**src/rtl/sort_frame_ctrl.sv**
```systemverilog
`default_nettype none
// +----------------------------------------------------------------------------+
// | Module      : sort_frame_ctrl                                              |
// | Description : Frame sequencer for the insertion sorting array. Accepts up  |
// |               to SIZE words over a valid/ready port, feeds them one per    |
// |               cycle into the array, waits for the array outputs to settle, |
// |               drains the filled slots serially, then clears the array.     |
// | Options     : SORT_FRAME_CTRL_DESC_EN - drain largest word first.          |
// | Revision    : 1.0 - initial release                                        |
// +----------------------------------------------------------------------------+
module sort_frame_ctrl #(
  parameter int SIZE  = 16,
  parameter int WIDTH = 32,
  parameter int CNT_W = 5
) (
  input  logic                    clk_i,
  input  logic                    rst_ni,
  // Upstream word stream
  input  logic                    in_valid_i,
  output logic                    in_ready_o,
  input  logic [WIDTH-1:0]        in_data_i,
  input  logic                    in_last_i,
  // Sorting array control
  output logic                    sort_en_o,
  output logic [WIDTH-1:0]        sort_data_o,
  output logic                    sort_rst_o,
  input  logic [SIZE*WIDTH-1:0]   sorted_bus_i,
  // Downstream sorted stream
  output logic                    out_valid_o,
  input  logic                    out_ready_i,
  output logic [WIDTH-1:0]        out_data_o,
  output logic                    out_last_o,
  output logic                    busy_o
);

  typedef enum logic [1:0] {
    ST_CLEAR  = 2'd0,
    ST_LOAD   = 2'd1,
    ST_SETTLE = 2'd2,
    ST_DRAIN  = 2'd3
  } state_e;

  localparam logic [CNT_W-1:0] C_SIZE = CNT_W'(SIZE);

  state_e             state_q, state_d;
  logic [CNT_W-1:0]   len_q, len_d;
  logic [CNT_W-1:0]   idx_q, idx_d;
  logic               settle_q, settle_d;
  logic               sort_en_q, sort_en_d;
  logic [WIDTH-1:0]   sort_data_q, sort_data_d;

  logic               w_in_hs;
  logic               w_out_hs;
  logic               w_close;
  logic               w_is_last;
  logic [CNT_W-1:0]   w_len_m1;
  logic [CNT_W-1:0]   w_slot;

  // Handshakes and frame-close detection. in_ready is a pure state decode,
  // so an accept is simply LOAD together with in_valid.
  assign w_in_hs   = (state_q == ST_LOAD) && in_valid_i;
  assign w_out_hs  = (state_q == ST_DRAIN) && out_ready_i;
  assign w_close   = w_in_hs && (in_last_i || ((len_q + 1'b1) == C_SIZE));
  assign w_len_m1  = len_q - 1'b1;
  assign w_is_last = (idx_q == w_len_m1);

  // The drain counter always runs 0..len-1; the emitted slot is mapped from it
  // so the last-word detection is identical in both orders.
`ifdef SORT_FRAME_CTRL_DESC_EN
  assign w_slot = w_len_m1 - idx_q;
`else
  assign w_slot = idx_q;
`endif

  // Next-state and datapath-register logic for the frame sequencer.
  always_comb begin
    state_d     = state_q;
    len_d       = len_q;
    idx_d       = idx_q;
    settle_d    = settle_q;
    sort_en_d   = 1'b0;
    sort_data_d = sort_data_q;

    case (state_q)
      ST_CLEAR: begin
        // Array is being cleared this cycle; start a fresh, empty frame.
        len_d    = '0;
        idx_d    = '0;
        settle_d = 1'b0;
        state_d  = ST_LOAD;
      end

      ST_LOAD: begin
        if (w_in_hs) begin
          len_d       = len_q + 1'b1;
          sort_en_d   = 1'b1;
          sort_data_d = in_data_i;
          if (w_close) begin
            settle_d = 1'b0;
            state_d  = ST_SETTLE;
          end
        end
      end

      ST_SETTLE: begin
        // First cycle covers the cell update, second the output register.
        if (settle_q) begin
          idx_d   = '0;
          state_d = ST_DRAIN;
        end else begin
          settle_d = 1'b1;
        end
      end

      ST_DRAIN: begin
        if (w_out_hs) begin
          if (w_is_last) begin
            state_d = ST_CLEAR;
          end else begin
            idx_d = idx_q + 1'b1;
          end
        end
      end

      default: begin
        state_d = ST_CLEAR;
      end
    endcase
  end

  // State and counter registers; reset discards any frame in progress.
  always_ff @(posedge clk_i or negedge rst_ni) begin
    if (!rst_ni) begin
      state_q     <= ST_CLEAR;
      len_q       <= '0;
      idx_q       <= '0;
      settle_q    <= 1'b0;
      sort_en_q   <= 1'b0;
      sort_data_q <= '0;
    end else begin
      state_q     <= state_d;
      len_q       <= len_d;
      idx_q       <= idx_d;
      settle_q    <= settle_d;
      sort_en_q   <= sort_en_d;
      sort_data_q <= sort_data_d;
    end
  end

  // Handshake and array-control outputs are decoded from registered state.
  assign in_ready_o  = (state_q == ST_LOAD);
  assign out_valid_o = (state_q == ST_DRAIN);
  assign sort_rst_o  = (state_q == ST_CLEAR);
  assign sort_en_o   = sort_en_q;
  assign sort_data_o = sort_data_q;
  assign busy_o      = !((state_q == ST_LOAD) && (len_q == '0));
  assign out_last_o  = out_valid_o && w_is_last;

  // Sorted word mux; forced to zero outside DRAIN so idle outputs are quiet.
  assign out_data_o  = out_valid_o ? sorted_bus_i[int'(w_slot)*WIDTH +: WIDTH]
                                   : '0;

endmodule
`default_nettype wire

```
**config.mk**
```make
export PLATFORM = asap7
export DESIGN_NAME = sort_frame_ctrl
export DESIGN_NICKNAME = d
export VERILOG_FILES = /design/src/rtl/sort_frame_ctrl.sv
export SDC_FILE = /design/constraint.sdc
export NUM_CORES = 1
export LEC_CHECK = 0
export BUFFER_PORTS_ARGS = -buffer_cell BUFx2_ASAP7_75t_R
export CAP_MARGIN = 25
export CORE_AREA = 1 1 20.3 20.5
export CORNER = BC
export CTS_BUF_LIST = BUFx4_ASAP7_75t_R BUFx8_ASAP7_75t_R
export DETAILED_ROUTE_END_ITERATION = 10
export DIE_AREA = 0 0 21.3 21.5
export PLACE_DENSITY = 0.68
export SLEW_MARGIN = 20
export SYNTH_ARGS = -nofsm -noshare
export SYNTH_HDL_FRONTEND = slang
export SYNTH_SLANG_ARGS = --single-unit
```
**constraint.sdc**
```tcl
# times in ps, capacitances in fF
create_clock -name clk_i -period 245 [get_ports clk_i]
set_clock_uncertainty 20 [all_clocks]
set_input_delay 24.5 -clock clk_i [delete_from_list [all_inputs] [get_ports clk_i]]
set_output_delay 24.5 -clock clk_i [all_outputs]
set_load 0.5 [all_outputs]
```
---- Word-level counts from Yosys, hierarchy flattened ----
Index checks and enable logic that the tools add are counted.
word-level totals
  flip-flop bits (word level) ............. 46
  latch bits .............................. 0
  memory bits (writable) .................. 0
  ROM bits ................................ 0
  input bits .............................. 549
  output and inout port bits .............. 70
  word-level logic and storage cells ...... 56
  memories kept ........................... 0
operators by class
  add/sub/neg operators ................... 3
  multipliers ............................. 0
  div/mod/pow operators ................... 0
  $lt $le $gt $ge ......................... 0
  equal/unequal tests ..................... 11
  shift-type cells ........................ 1
  multiplexer cells ....................... 18
  bitwise logic cells ..................... 0
  reduce and logical (&&, ||, !) cells .... 17
operators with widths
  cell                 number
  $shiftx 512x11->32   1
  $mux 32              1
  $mux 5               4
  $pmux 5 s3           1
  $add 5x1->5 const B  2
  $mux 2               5
  $pmux 5 s2           1
  $ne 2x1->1 const B   4
  $pmux 2 s4           1
  $reduce_bool 3->1    2
  $eq 5x5->1           1
  $eq 5x5->1 const B   1
  $logic_and 1x1->1    5
  $logic_not 5->1      1
  $reduce_and 5->1     1
  $sub 5x1->5 const B  1
  $eq 2x2->1 const B   2
  $mux 1               4
  $ne 2x2->1 const B   2
  $reduce_and 2->1     2
  $reduce_and 4->1     1
  $pmux 1 s3           1
  $reduce_and 3->1     1
  $eq 2x1->1 const B   1
  4 further kinds      4

---- Longest topological paths before layout ----
Gate-level depths: netlist (run 1).
  depth in word-level cells ............... 7
  depth in mapped cells ................... 9
  mapped depth without buffers ............ 6

---- Least setup slack after synthesis (run 1) ----
Ideal clock, no wire load.
  path type ............................... reg-to-output
  from .................................... register idx_q[0]
  to ...................................... output port out_data_o[0]
  arrival ................................. 187.4 ps
  required time ........................... 200.5 ps
  slack ................................... 13.1 ps
  cell stages (with the launch flop) ...... 10
  path buffers ............................ 3
  cell sequence ........................... DFFASRHQNx1 > BUFx3 > INVx1 > BUFx3 > BUFx2 > AO21x1 > AO21x1 > AO21x1 > AO21x1 > AND3x1
on the way
  word-level cells in the longest chain between the ends .. 2
ends and longest elaborated chain
  item                    RTL line  RTL
  start, declared         47        logic [CNT_W-1:0] idx_q, idx_d;
  start signal, assigned  143       idx_q <= idx_d;
  $shiftx 512x11->32      160       assign out_data_o = out_valid_o ? sorted_bus_i[int'(w_slot)*WIDTH +: WIDTH]
  $mux 32                 160
  end, declared           31        output logic [WIDTH-1:0] out_data_o,
Every way passes these cells.

---- Worst setup path after layout (run 1) ----
  from .................................... register idx_q[0]
  to ...................................... output port out_data_o[16]
The elaborated chain is that of the path after synthesis.

==> flow_summary_export.csv, run 1 <==
group,metric,value,unit
global_routing,grt_first_pass_wirelength,8040,um
power_and_ir_drop,ir_worst_vdd,6.70,mV
clock_tree,cts_tree,"done",
clock_tree,htree_levels,2,
outcome,status,"complete, but fails checks",
worst_setup_path,reg2regPathDepth,8,
power_and_ir_drop,p_int,3.19,mW
power_and_ir_drop,p_comb_share,87.5,%
run,maxCapViolCount,0,
die,die_w,21.3,um
logic_synthesis,async_reset_ff_share,100,%
routing,first_iter_violations,359,
timing,hold_violations,0,
logic_synthesis,synth-seq-cells,46,
die,die_h,21.5,um
logic_synthesis,synth_top_area_share,45.6,%
logic_synthesis,ys_top_cells_by_area,"AO21x1 (46%), AND2x2 (22%), DFFASRHQNx1 (15%), BUFx2 (7.0%), AND3x1 (2.7%)",
timing,setup_ws,-63.5,ps
worst_setup_path,startpoint,"idx_q[0]",
routing,drt_wl_total,5670,um
clock_tree,cts-root-buf,"BUFx4",
worst_setup_path,r2r-end,"idx_q[2]",
clock_tree,clock_latency,47,ps
timing,setup_viol,33,
min_path,hold_path.class,"primary input to asynchronous set/reset pin",
global_routing,grt_overflow,0,
layout,syn2layout_area_growth,52.2,%
timing,grt_setup_unrepaired,"true",
worst_setup_path,critPathKind,"flop to output pin",
placement,gp_congestion,0.639,
worst_setup_path,critPathMaxFanout,6,
global_routing,track_usage,14.1,%
timing,worst_pin_slew,128,ps
worst_setup_path,crit_path_end_kind,"output pin",
routing,firstDrtPassIters,4,
logic_synthesis,yosysMostFrequentCell,"AO21x1",
worst_setup_path,rrSetupSlack,3,ps
placement,dp_hpwl,4480,um
timing,finalCritPeriodShare,126,%
clock_tree,clockBufferDepth,2,
die,coreArea,369,um^2
layout,final_area,180,um^2
logic_synthesis,synth-warning-count,1,
layout,num_antenna_cells,0,
worst_setup_path,cp.arrival,264,ps
logic_synthesis,synth_flop_cell,"DFFASRHQNx1",
routing,wl_per_cell,2.74,um
worst_setup_path,worstSetupStartpointType,"flop",
worst_setup_path,r2r-start,"idx_q[0]",
logic_synthesis,yosys-top-cells-count,"AO21x1 (615), AND2x2 (294), BUFx2 (114), INVx1 (52), DFFASRHQNx1 (46)",
layout,fill_cells,2007,
routing,drc,0,
power_and_ir_drop,p_per_area,30300,nW/um^2
logic_synthesis,netlist_instances,1224,
logic_synthesis,avgSynthCellArea,0.0964,um^2
logic_synthesis,yosysUniqueCellTypes,31,
worst_setup_path,required,201,ps
global_routing,first_global_vias,13900,
routing,via_per_inst,7.34,
timing,drv_slew,0,
clock_tree,cts.clk_slew.worst_paths,25,ps
die,die_area,458,um^2
power_and_ir_drop,p_clk_share,3.3,%
clock_tree,clock_sinks,46,
routing,detail-route-antenna-nets,0,
logic_synthesis,yosysTopAreaCell,"AO21x1",
logic_synthesis,ys_seq_area_share,14.8,%
global_routing,grt_max_degree,48,
power_and_ir_drop,p_switching,2.25,mW
power_and_ir_drop,swShare,41.4,%
layout,final_layout_size_suffix_gt1_share,56.7,%
die,io_pins,619,
placement,portBuffers,618,
routing,num_vias,15200,
timing,slew-limit-headroom,60.0,%
clock_tree,numCtsBuffers,5,
die,initial_core_util,32.0,%
power_and_ir_drop,power_frac_seq,9.2,%
layout,layout.nets,2474,
die,num_rows,71,
outcome,violations,"negative setup slack",
placement,dpl_cell_area,167,um^2
power_and_ir_drop,power,5.44,mW
power_and_ir_drop,p_leak,117,nW
logic_synthesis,netlist_area,118,um^2
timing,min_period,308,ps
timing,fmax,3240,MHz
state kept, by name, indices dropped and copies added, names as in the netlist:
register     flops
idx_q            5
sort_en_o        1
settle_q         1
sort_data_o     32
state_q          2
len_q            5
cell type report:
type / instances / area [um^2] / share of cell area, %
Tap cell: 142 / 4.14 / 2.30
Multi-Input combinational cell: 1003 / 90.2 / 50.2
Tie cell: 46 / 2.01 / 1.12
Clock inverter: 3 / 0.554 / 0.308
Inverter: 52 / 2.45 / 1.36
Timing Repair Buffer: 771 / 62.4 / 34.7
Clock buffer: 5 / 0.510 / 0.284
Sequential cell: 46 / 17.4 / 9.71
power groups by stage:
stage | registers, mW | logic, mW | clock network [mW]
after floorplan | 0.488 | 3.40 | 0
after global placement | 0.507 | 4.32 | 0
after detailed placement | 0.510 | 4.34 | 0
after CTS | 0.502 | 4.68 | 0.177
after global routing | 0.506 | 4.92 | 0.186
final | 0.501 | 4.76 | 0.178
per-stage QoR:
| step | instances | hold WS, ps | util, % | TNS, ps | setup WS [ps] |
|---|---|---|---|---|---|
| finish | 2068 | 1.34 | 48.7 | -1963 | -63.5 |
| global route | 2068 | 2.14 | 48.7 | -2182 | -68.5 |
| CTS | 2063 | 0.685 | 48.5 | -1794 | -58.0 |
| floorplan | 1269 | -12.4 | - | 0 | 13.1 |
| detailed placement | 1971 | 24.5 | 45.4 | -228 | -11.9 |
| global placement | 1971 | 24.0 | 45.4 | -166 | -8.55 |
worst max-delay path, cell delays in order (launching register included):
cell         delay (ps)
DFFASRHQNx1          51
BUFx6f               23
BUFx12f              17
BUFx12f              15
AND2x4               14
AO21x1               15
AO21x1               14
AO21x1               19
AO21x1               19
AND3x1               13
BUFx3                12
worst max path at each step:
stage,slack (ps),endpoint,cells past startpoint
global placement,-9,out_data_o[25],9
floorplan,13,out_data_o[0],9
finish,-63,out_data_o[16],10
CTS,-58,out_data_o[21],10
detailed placement,-12,out_data_o[25],9
global route,-69,out_data_o[26],9
placed cells by master, fill, tap and decap left out, types with 2 or more instances in the layout:
master,Yosys,final
XNOR2x2,2,2
BUFx12f,0,19
INVx2,0,3
AND5x1,2,2
OR2x2,4,4
DFFASRHQNx1,46,46
TIEHIx1,1,46
AO32x1,4,4
BUFx2,114,681
OAI21x1,2,2
NAND2x1,3,3
NAND3x1,3,3
AOI211x1,2,2
INVx5,0,2
OR3x1,9,9
INVx1,52,47
AO21x2,0,3
BUFx4,0,6
AND2x4,0,17
BUFx6f,2,23
AO21x1,615,612
AOI21x1,5,5
OR4x1,2,2
AND3x1,36,36
BUFx3,6,41
NOR2x1,10,10
AND2x2,294,277
BUFx4f,0,6
layer usage:
layer,wire length [um],track usage (%),share of wire (%),vias up
M4,1050,7.67,18,413
M3,2280,24.5,40,1638
M1,-,-,-,5564
M7,0,0,0,-
M5,509,6.76,9.0,10
M2,1830,30.8,32,7553
M6,1,0,0.018,0
cells by family after synthesis:
kind of cell / Yosys count / share of synthesized area (%)
flops: 46 / 14.8
other cells: 1 / 0.0371
buf+inv: 174 / 9.66
simple gates: 366 / 27.4
compound gates: 633 / 47.5
xor+xnor: 4 / 0.556
timing repair:
action	in CTS	in global routing
pin swaps	23	10
hold buffers	75	0
cloned	8	2
gates resized for setup	79	15
setup buffers	1	4
endpoints found under the setup margin	33	41
endpoints found under the hold margin	86	0
Power figures use the tool's default switching activity.
==> inputs of run 2 (changes only) <==
- ABC_AREA: not set -> 1
- CORE_AREA: 1 1 20.3 20.5 -> 1 1 20.2 20.4
- DIE_AREA: 0 0 21.3 21.5 -> 0 0 21.2 21.4
- PLACE_DENSITY: 0.68 -> 0.71
==> run 2 against run 1 <==
  * The run still ends with negative setup slack unresolved
  * Critical path depth fell by 1
  * Sequential share of layout area fell by 0.46 points
  * Register-to-register slack barely moved
  * Critical path type unchanged
==> flow_summary_export.csv, run 2 <==
group,metric,value,unit
routing,first_iter_violations,207,
routing,num_vias,14800,
worst_setup_path,slowest_delay,47,ps
die,die_area,454,um^2
routing,via_per_inst,7.46,
worst_setup_path,critPathMaxFanout,44,
logic_synthesis,avgSynthCellArea,0.112,um^2
power_and_ir_drop,power,6.86,mW
placement,gp_congestion,0.635,
worst_setup_path,crit_slowest_cell,"DFFASRHQNx1",
clock_tree,clock_latency,44,ps
logic_synthesis,async_reset_ff_share,100,%
logic_synthesis,synth_top_area_share,22.7,%
die,io_pins,619,
outcome,status,"complete, but fails checks",
min_path,hold_path.class,"primary input to flop",
routing,detail-route-antenna-nets,0,
worst_setup_path,critPathKind,"flop to output pin",
timing,setup_ws,-51.9,ps
layout,largest_register_ffs,32,
timing,hold_violations,0,
logic_synthesis,synth_comb_area_leader,"compound AO/OA/AOI/OAI gates",
layout,num_antenna_cells,0,
worst_setup_path,worstSetupStartpointType,"flop",
global_routing,track_usage,15.2,%
logic_synthesis,synth_flop_cell,"DFFASRHQNx1",
global_routing,grt_max_degree,63,
timing,finalCritPeriodShare,121,%
outcome,violations,"negative setup slack",
die,initial_core_util,33.7,%
worst_setup_path,cp.arrival,252,ps
die,die_h,21.4,um
logic_synthesis,yosysMostFrequentCell,"OA21x2",
layout,final_area,189,um^2
routing,drt_wl_total,5980,um
timing,worst_pin_slew,162,ps
worst_setup_path,required,201,ps
logic_synthesis,yosys-top-cells-count,"OA21x2 (276), AOI21x1 (210), NAND2x1 (117), OAI21x1 (85), AO21x1 (69)",
timing,drv_slew,0,
timing,min_period,297,ps
placement,dp_hpwl,4870,um
logic_synthesis,synth-simple-area-share,18.1,%
logic_synthesis,post_synth_xor_area_fraction,0.529,%
routing,firstDrtPassIters,4,
logic_synthesis,synth-warning-count,1,
power_and_ir_drop,p_per_area,36400,nW/um^2
timing,slew-limit-headroom,49.4,%
placement,portBuffers,618,
timing,fmax,3370,MHz
logic_synthesis,netlist_instances,1110,
timing,setup_viol,33,
clock_tree,clock_sinks,46,
global_routing,grt_overflow,0,
power_and_ir_drop,ir_worst_vdd,10.1,mV
clock_tree,cts_tree,"done",
logic_synthesis,ys_top_cells_by_area,"OA21x2 (23%), AOI21x1 (20%), DFFASRHQNx1 (14%), NAND2x1 (8.3%), OAI21x1 (8.0%)",
clock_tree,clockBufferDepth,2,
logic_synthesis,synthAdderAreaFrac,0,%
die,coreArea,367,um^2
die,die_w,21.2,um
global_routing,grt_first_pass_wirelength,8400,um
worst_setup_path,critPathMostFrequentCell,"OA21x2",
clock_tree,numCtsBuffers,5,
routing,drc,0,
logic_synthesis,ys_seq_area_share,14.1,%
timing,hold_ws,2.81,ps
worst_setup_path,crit_chain,"BUFx6f > INVx6 > BUFx12f > OA21x2 > AO21x1 > OA21x2 > OAI21x1 > AOI21x1 > BUFx3",
logic_synthesis,synth-seq-cells,46,
clock_tree,cts-root-buf,"BUFx4",
logic_synthesis,yosysTopAreaCell,"OA21x2",
logic_synthesis,synth_compound_area_share,57.5,%
routing,wl_per_cell,3.01,um
layout,final_cell_mix,"BUFx2 (657), OA21x2 (276), AOI21x1 (210), NAND2x1 (115), OAI21x1 (85)",
timing,grt_setup_unrepaired,"true",
global_routing,first_global_vias,13900,
clock_tree,htree_levels,2,
logic_synthesis,netlist_area,124,um^2
worst_setup_path,crit_path_end_kind,"output pin",
run,maxCapViolCount,0,
power_and_ir_drop,p_leak,111,nW
placement,dp_slack,-0.408,ps
layout,syn2layout_area_growth,52.2,%
layout,final_layout_size_suffix_gt1_share,62.0,%
clock_tree,cts.clk_slew.worst_paths,21,ps
layout,final_common_cell,"BUFx2",
die,num_rows,71,
layout,layout.nets,2394,
logic_synthesis,yosysUniqueCellTypes,35,
placement,dpl_cell_area,175,um^2
-- run 2: cell count changes in the layout (fill, tap and decap cells not counted), moves of 8 or more --
cell,before,now
AO21x1,612,69
OA21x2,1,276
AND2x2,277,31
AOI21x1,5,210
NAND2x1,3,115
OAI21x1,2,85
BUFx3,41,70
BUFx2,681,657
BUFx6f,23,39
AND2x4,17,2
AND3x1,36,46
OR3x1,9,0
NAND3x1,3,11
NOR2x2,0,8
-- run 2: area by class of cell --
cell class | instances | area (um^2)
Inverter | 57 | 2.73
Tie cell | 46 | 2.01
Multi-Input combinational cell | 895 | 95.0
Clock buffer | 5 | 0.510
Clock inverter | 2 | 0.175
Timing Repair Buffer | 794 | 66.6
Tap cell | 142 | 4.14
Fill cell | 1946 | 179
Sequential cell | 46 | 17.4
-- run 2: power breakdown --
group	internal, mW	leakage [nW]	switching [mW]
registers	0.460	5.19	0.0571
clock network	0.0545	0.511	0.0967
logic	3.15	106	3.04
total	3.66	111	3.20
-- run 2: worst paths after layout --
check                      slack [ps]            start         endpoint  depth (start not counted)
hold / removal                      3       in_valid_i        sort_en_o                          4
setup reg to reg                    3         idx_q[0]         idx_q[4]                         11
max in group asynchronous         160           rst_ni   sort_data_o[3]                          3
setup / recovery                  -52         idx_q[0]    out_data_o[1]                          9
hold reg to reg                    28  sort_data_o[13]  sort_data_o[13]                          2
min in group asynchronous           5           rst_ni  sort_data_o[31]                          3
-- run 2: cell families after synthesis --
logic type                after synthesis
buffers and inverters                 169
and+or+nand+nor                       234
xor gates and xnor gates                4
AOI/OAI and AO/OA                     656
DFF                                    46
other                                   1
-- run 2: metal layers --
metal / GRT usage, % / wire length (um) / vias to the layer above
M1: - / - / 5328
M2: 27.9 / 1660 / 7563
M3: 29.0 / 2640 / 1492
M4: 8.66 / 1030 / 439
M5: 9.27 / 653 / 2
M6: 0 / 0 / 0
M7: 0 / 0 / -
-- run 2: per-stage QoR --
stage	utilization [%]	setup TNS, ps	instances
finish	51.3	-1499	1987
CTS	50.4	-1365	1970
global placement	47.5	0	1873
detailed placement	47.5	-0.408	1873
floorplan	-	0	1155
global route	51.3	-1705	1987
-- run 2: worst max-delay path, delay by kind of cell (launching register included) --
kind | cells | cell delay, ps
AO/OA/AOI/OAI | 5 | 83
buffers and inverters | 4 | 58
flip-flops | 1 | 47
-- run 2: timing repair --
item	4_1_cts	5_1_grt
cloned	4	6
setup buffers	18	10
endpoints found under the setup margin	35	39
hold endpoints to repair	83	3
pin swaps	14	29
hold buffers	68	1
gates resized for setup	60	40
==> inputs of run 3 (changes only) <==
==> constraint.sdc (replaced) <==
# times in ps, capacitances in fF
create_clock -name clk_i -period 245 [get_ports clk_i]
set_clock_uncertainty 20 [all_clocks]
set_input_delay 12.25 -clock clk_i [delete_from_list [all_inputs] [get_ports clk_i]]
set_output_delay 12.25 -clock clk_i [all_outputs]
set_load 0.5 [all_outputs]
==> run 3 against run 2 <==
  * The run still ends with negative setup slack unresolved
  * Global-route usage grew 0.34 points
  * Sequential power increased by 3%
  * Utilization up 0.92 points
  * Largest power group unchanged
==> flow_summary_export.csv, run 3 (synthesized netlist as in run 2, its figures left out) <==
group,metric,value,unit
run,maxCapViolCount,0,
die,initial_core_util,33.7,%
layout,regArea,17.4,um^2
global_routing,grt_first_pass_wirelength,8550,um
global_routing,track_usage,15.5,%
clock_tree,clockBufferDepth,2,
layout,final_layout_size_suffix_gt1_share,62.7,%
routing,first_iter_violations,154,
timing,setup_viol,34,
layout,num_antenna_cells,0,
clock_tree,cts-root-buf,"BUFx4",
timing,slew-limit-headroom,48.3,%
min_path,hold_path.class,"primary input to asynchronous set/reset pin",
layout,final_common_cell,"BUFx2",
worst_setup_path,crit_slowest_cell,"DFFASRHQNx1",
die,io_pins,619,
routing,num_vias,15200,
global_routing,grt_overflow,0,
timing,setup_ws,-43.4,ps
timing,finalCritPeriodShare,118,%
worst_setup_path,crit_path_end_kind,"output pin",
die,num_rows,71,
timing,worst_pin_slew,165,ps
worst_setup_path,r2r-start,"idx_q[0]",
worst_setup_path,crit_chain,"BUFx6f > BUFx6f > BUFx12f > OA21x2 > OA21x2 > AOI21x1 > AOI21x1 > OAI21x1 > AOI21x1 > BUFx2",
layout,layout.nets,2423,
timing,min_period,288,ps
placement,gp_congestion,0.633,
worst_setup_path,cp.arrival,256,ps
global_routing,use_m4,8.10,%
routing,drc,0,
routing,wl_per_cell,3.07,um
global_routing,first_global_vias,14000,
layout,largest_register_ffs,32,
worst_setup_path,startpoint,"idx_q[0]",
layout,syn2layout_area_growth,54.9,%
die,coreArea,367,um^2
worst_setup_path,worstSetupStartpointType,"flop",
global_routing,grt_busiest_layer,"M3",
power_and_ir_drop,power,6.97,mW
routing,firstDrtPassIters,4,
timing,drv_slew,0,
routing,via_per_inst,7.52,
global_routing,m3_usage,30.4,%
clock_tree,numCtsBuffers,5,
die,die_area,454,um^2
clock_tree,htree_levels,2,
placement,dp_hpwl,4820,um
timing,hold_violations,0,
die,die_h,21.4,um
clock_tree,clock_sinks,46,
clock_tree,cts_tree,"done",
placement,dp_slack,5.23,ps
power_and_ir_drop,ir_worst_vdd,15.2,mV
layout,multiInputGateArea,95.3,um^2
routing,drt_wl_total,6200,um
global_routing,grt_max_degree,65,
worst_setup_path,required,213,ps
clock_tree,clock_latency,44,ps
die,die_w,21.2,um
worst_setup_path,critPathKind,"flop to output pin",
outcome,status,"complete, but fails checks",
worst_setup_path,slowest_delay,52,ps
placement,portBuffers,618,
clock_tree,cts.clk_slew.worst_paths,24,ps
power_and_ir_drop,p_leak,115,nW
timing,grt_setup_unrepaired,"true",
outcome,violations,"negative setup slack",
layout,fill_cells,1897,
timing,fmax,3470,MHz
global_routing,grt_util_m2,28.5,%
worst_setup_path,critPathMostFrequentCell,"AOI21x1",
power_and_ir_drop,p_per_area,36300,nW/um^2
worst_setup_path,critPathMaxFanout,20,
layout,final_cell_mix,"BUFx2 (713), OA21x2 (276), AOI21x1 (210), NAND2x1 (112), OAI21x1 (85)",
routing,detail-route-antenna-nets,0,
-- run 3: routing by layer --
| metal | vias to the layer above | wire (um) |
|---|---|---|
| M3 | 1616 | 2790 |
| M5 | 2 | 665 |
| M4 | 440 | 1060 |
| M1 | 5386 | - |
| M7 | - | 0 |
| M6 | 0 | 0 |
| M2 | 7723 | 1680 |
-- run 3: worst max-delay path, delay by kind of cell, from the launching register on --
family,cells,cell delay [ps]
compound gates,6,82
buf+inv,4,68
flops,1,52
-- run 3: worst paths after layout --
kind | to | slack [ps] | depth (start not counted)
max in group asynchronous | sort_data_o[2] | 161 | 4
setup / recovery | out_data_o[12] | -43 | 10
min in group clk_i | state_q[1] | 4 | 6
setup reg to reg | idx_q[2] | -0.6 | 11
hold / removal | sort_data_o[31] | 2 | 4
hold reg to reg | sort_data_o[3] | 28 | 2
-- run 3: what timing repair did --
action	CTS	global route
hold endpoints to repair	84	0
resized for setup	75	28
pin swaps	31	36
setup buffers	13	6
cloned	9	8
hold buffers	118	0
setup endpoints to repair	33	38
-- run 3: per-stage QoR --
step                setup TNS (ps)  cells  instance area [um^2]  hold WS, ps  utilization [%]
floorplan                        0   1155                   126        -24.7                -
global placement                 0   1857                   173         16.1             47.2
detailed placement               0   1857                   173         16.4             47.2
CTS                          -1130   2005                   190        0.339             51.7
global route                 -1539   2017                   192         3.66             52.2
finish                       -1275   2017                   192         2.42             52.2
-- run 3: area by class of cell --
cell class / instances / share of cell area, %
inverters: 57 / 1.42
repair buffers: 824 / 36.1
multi-input cells: 894 / 49.7
clock buffers: 7 / 0.448
tie cells: 46 / 1.05
flip-flops and latches: 46 / 9.08
well taps: 142 / 2.16
clock inverters: 1 / 0.0532
-- run 3: where the power goes --
group / internal [mW] / switching (mW)
sequential: 0.460 / 0.0726
combinational: 3.17 / 3.07
clock: 0.0893 / 0.101
total: 3.72 / 3.24
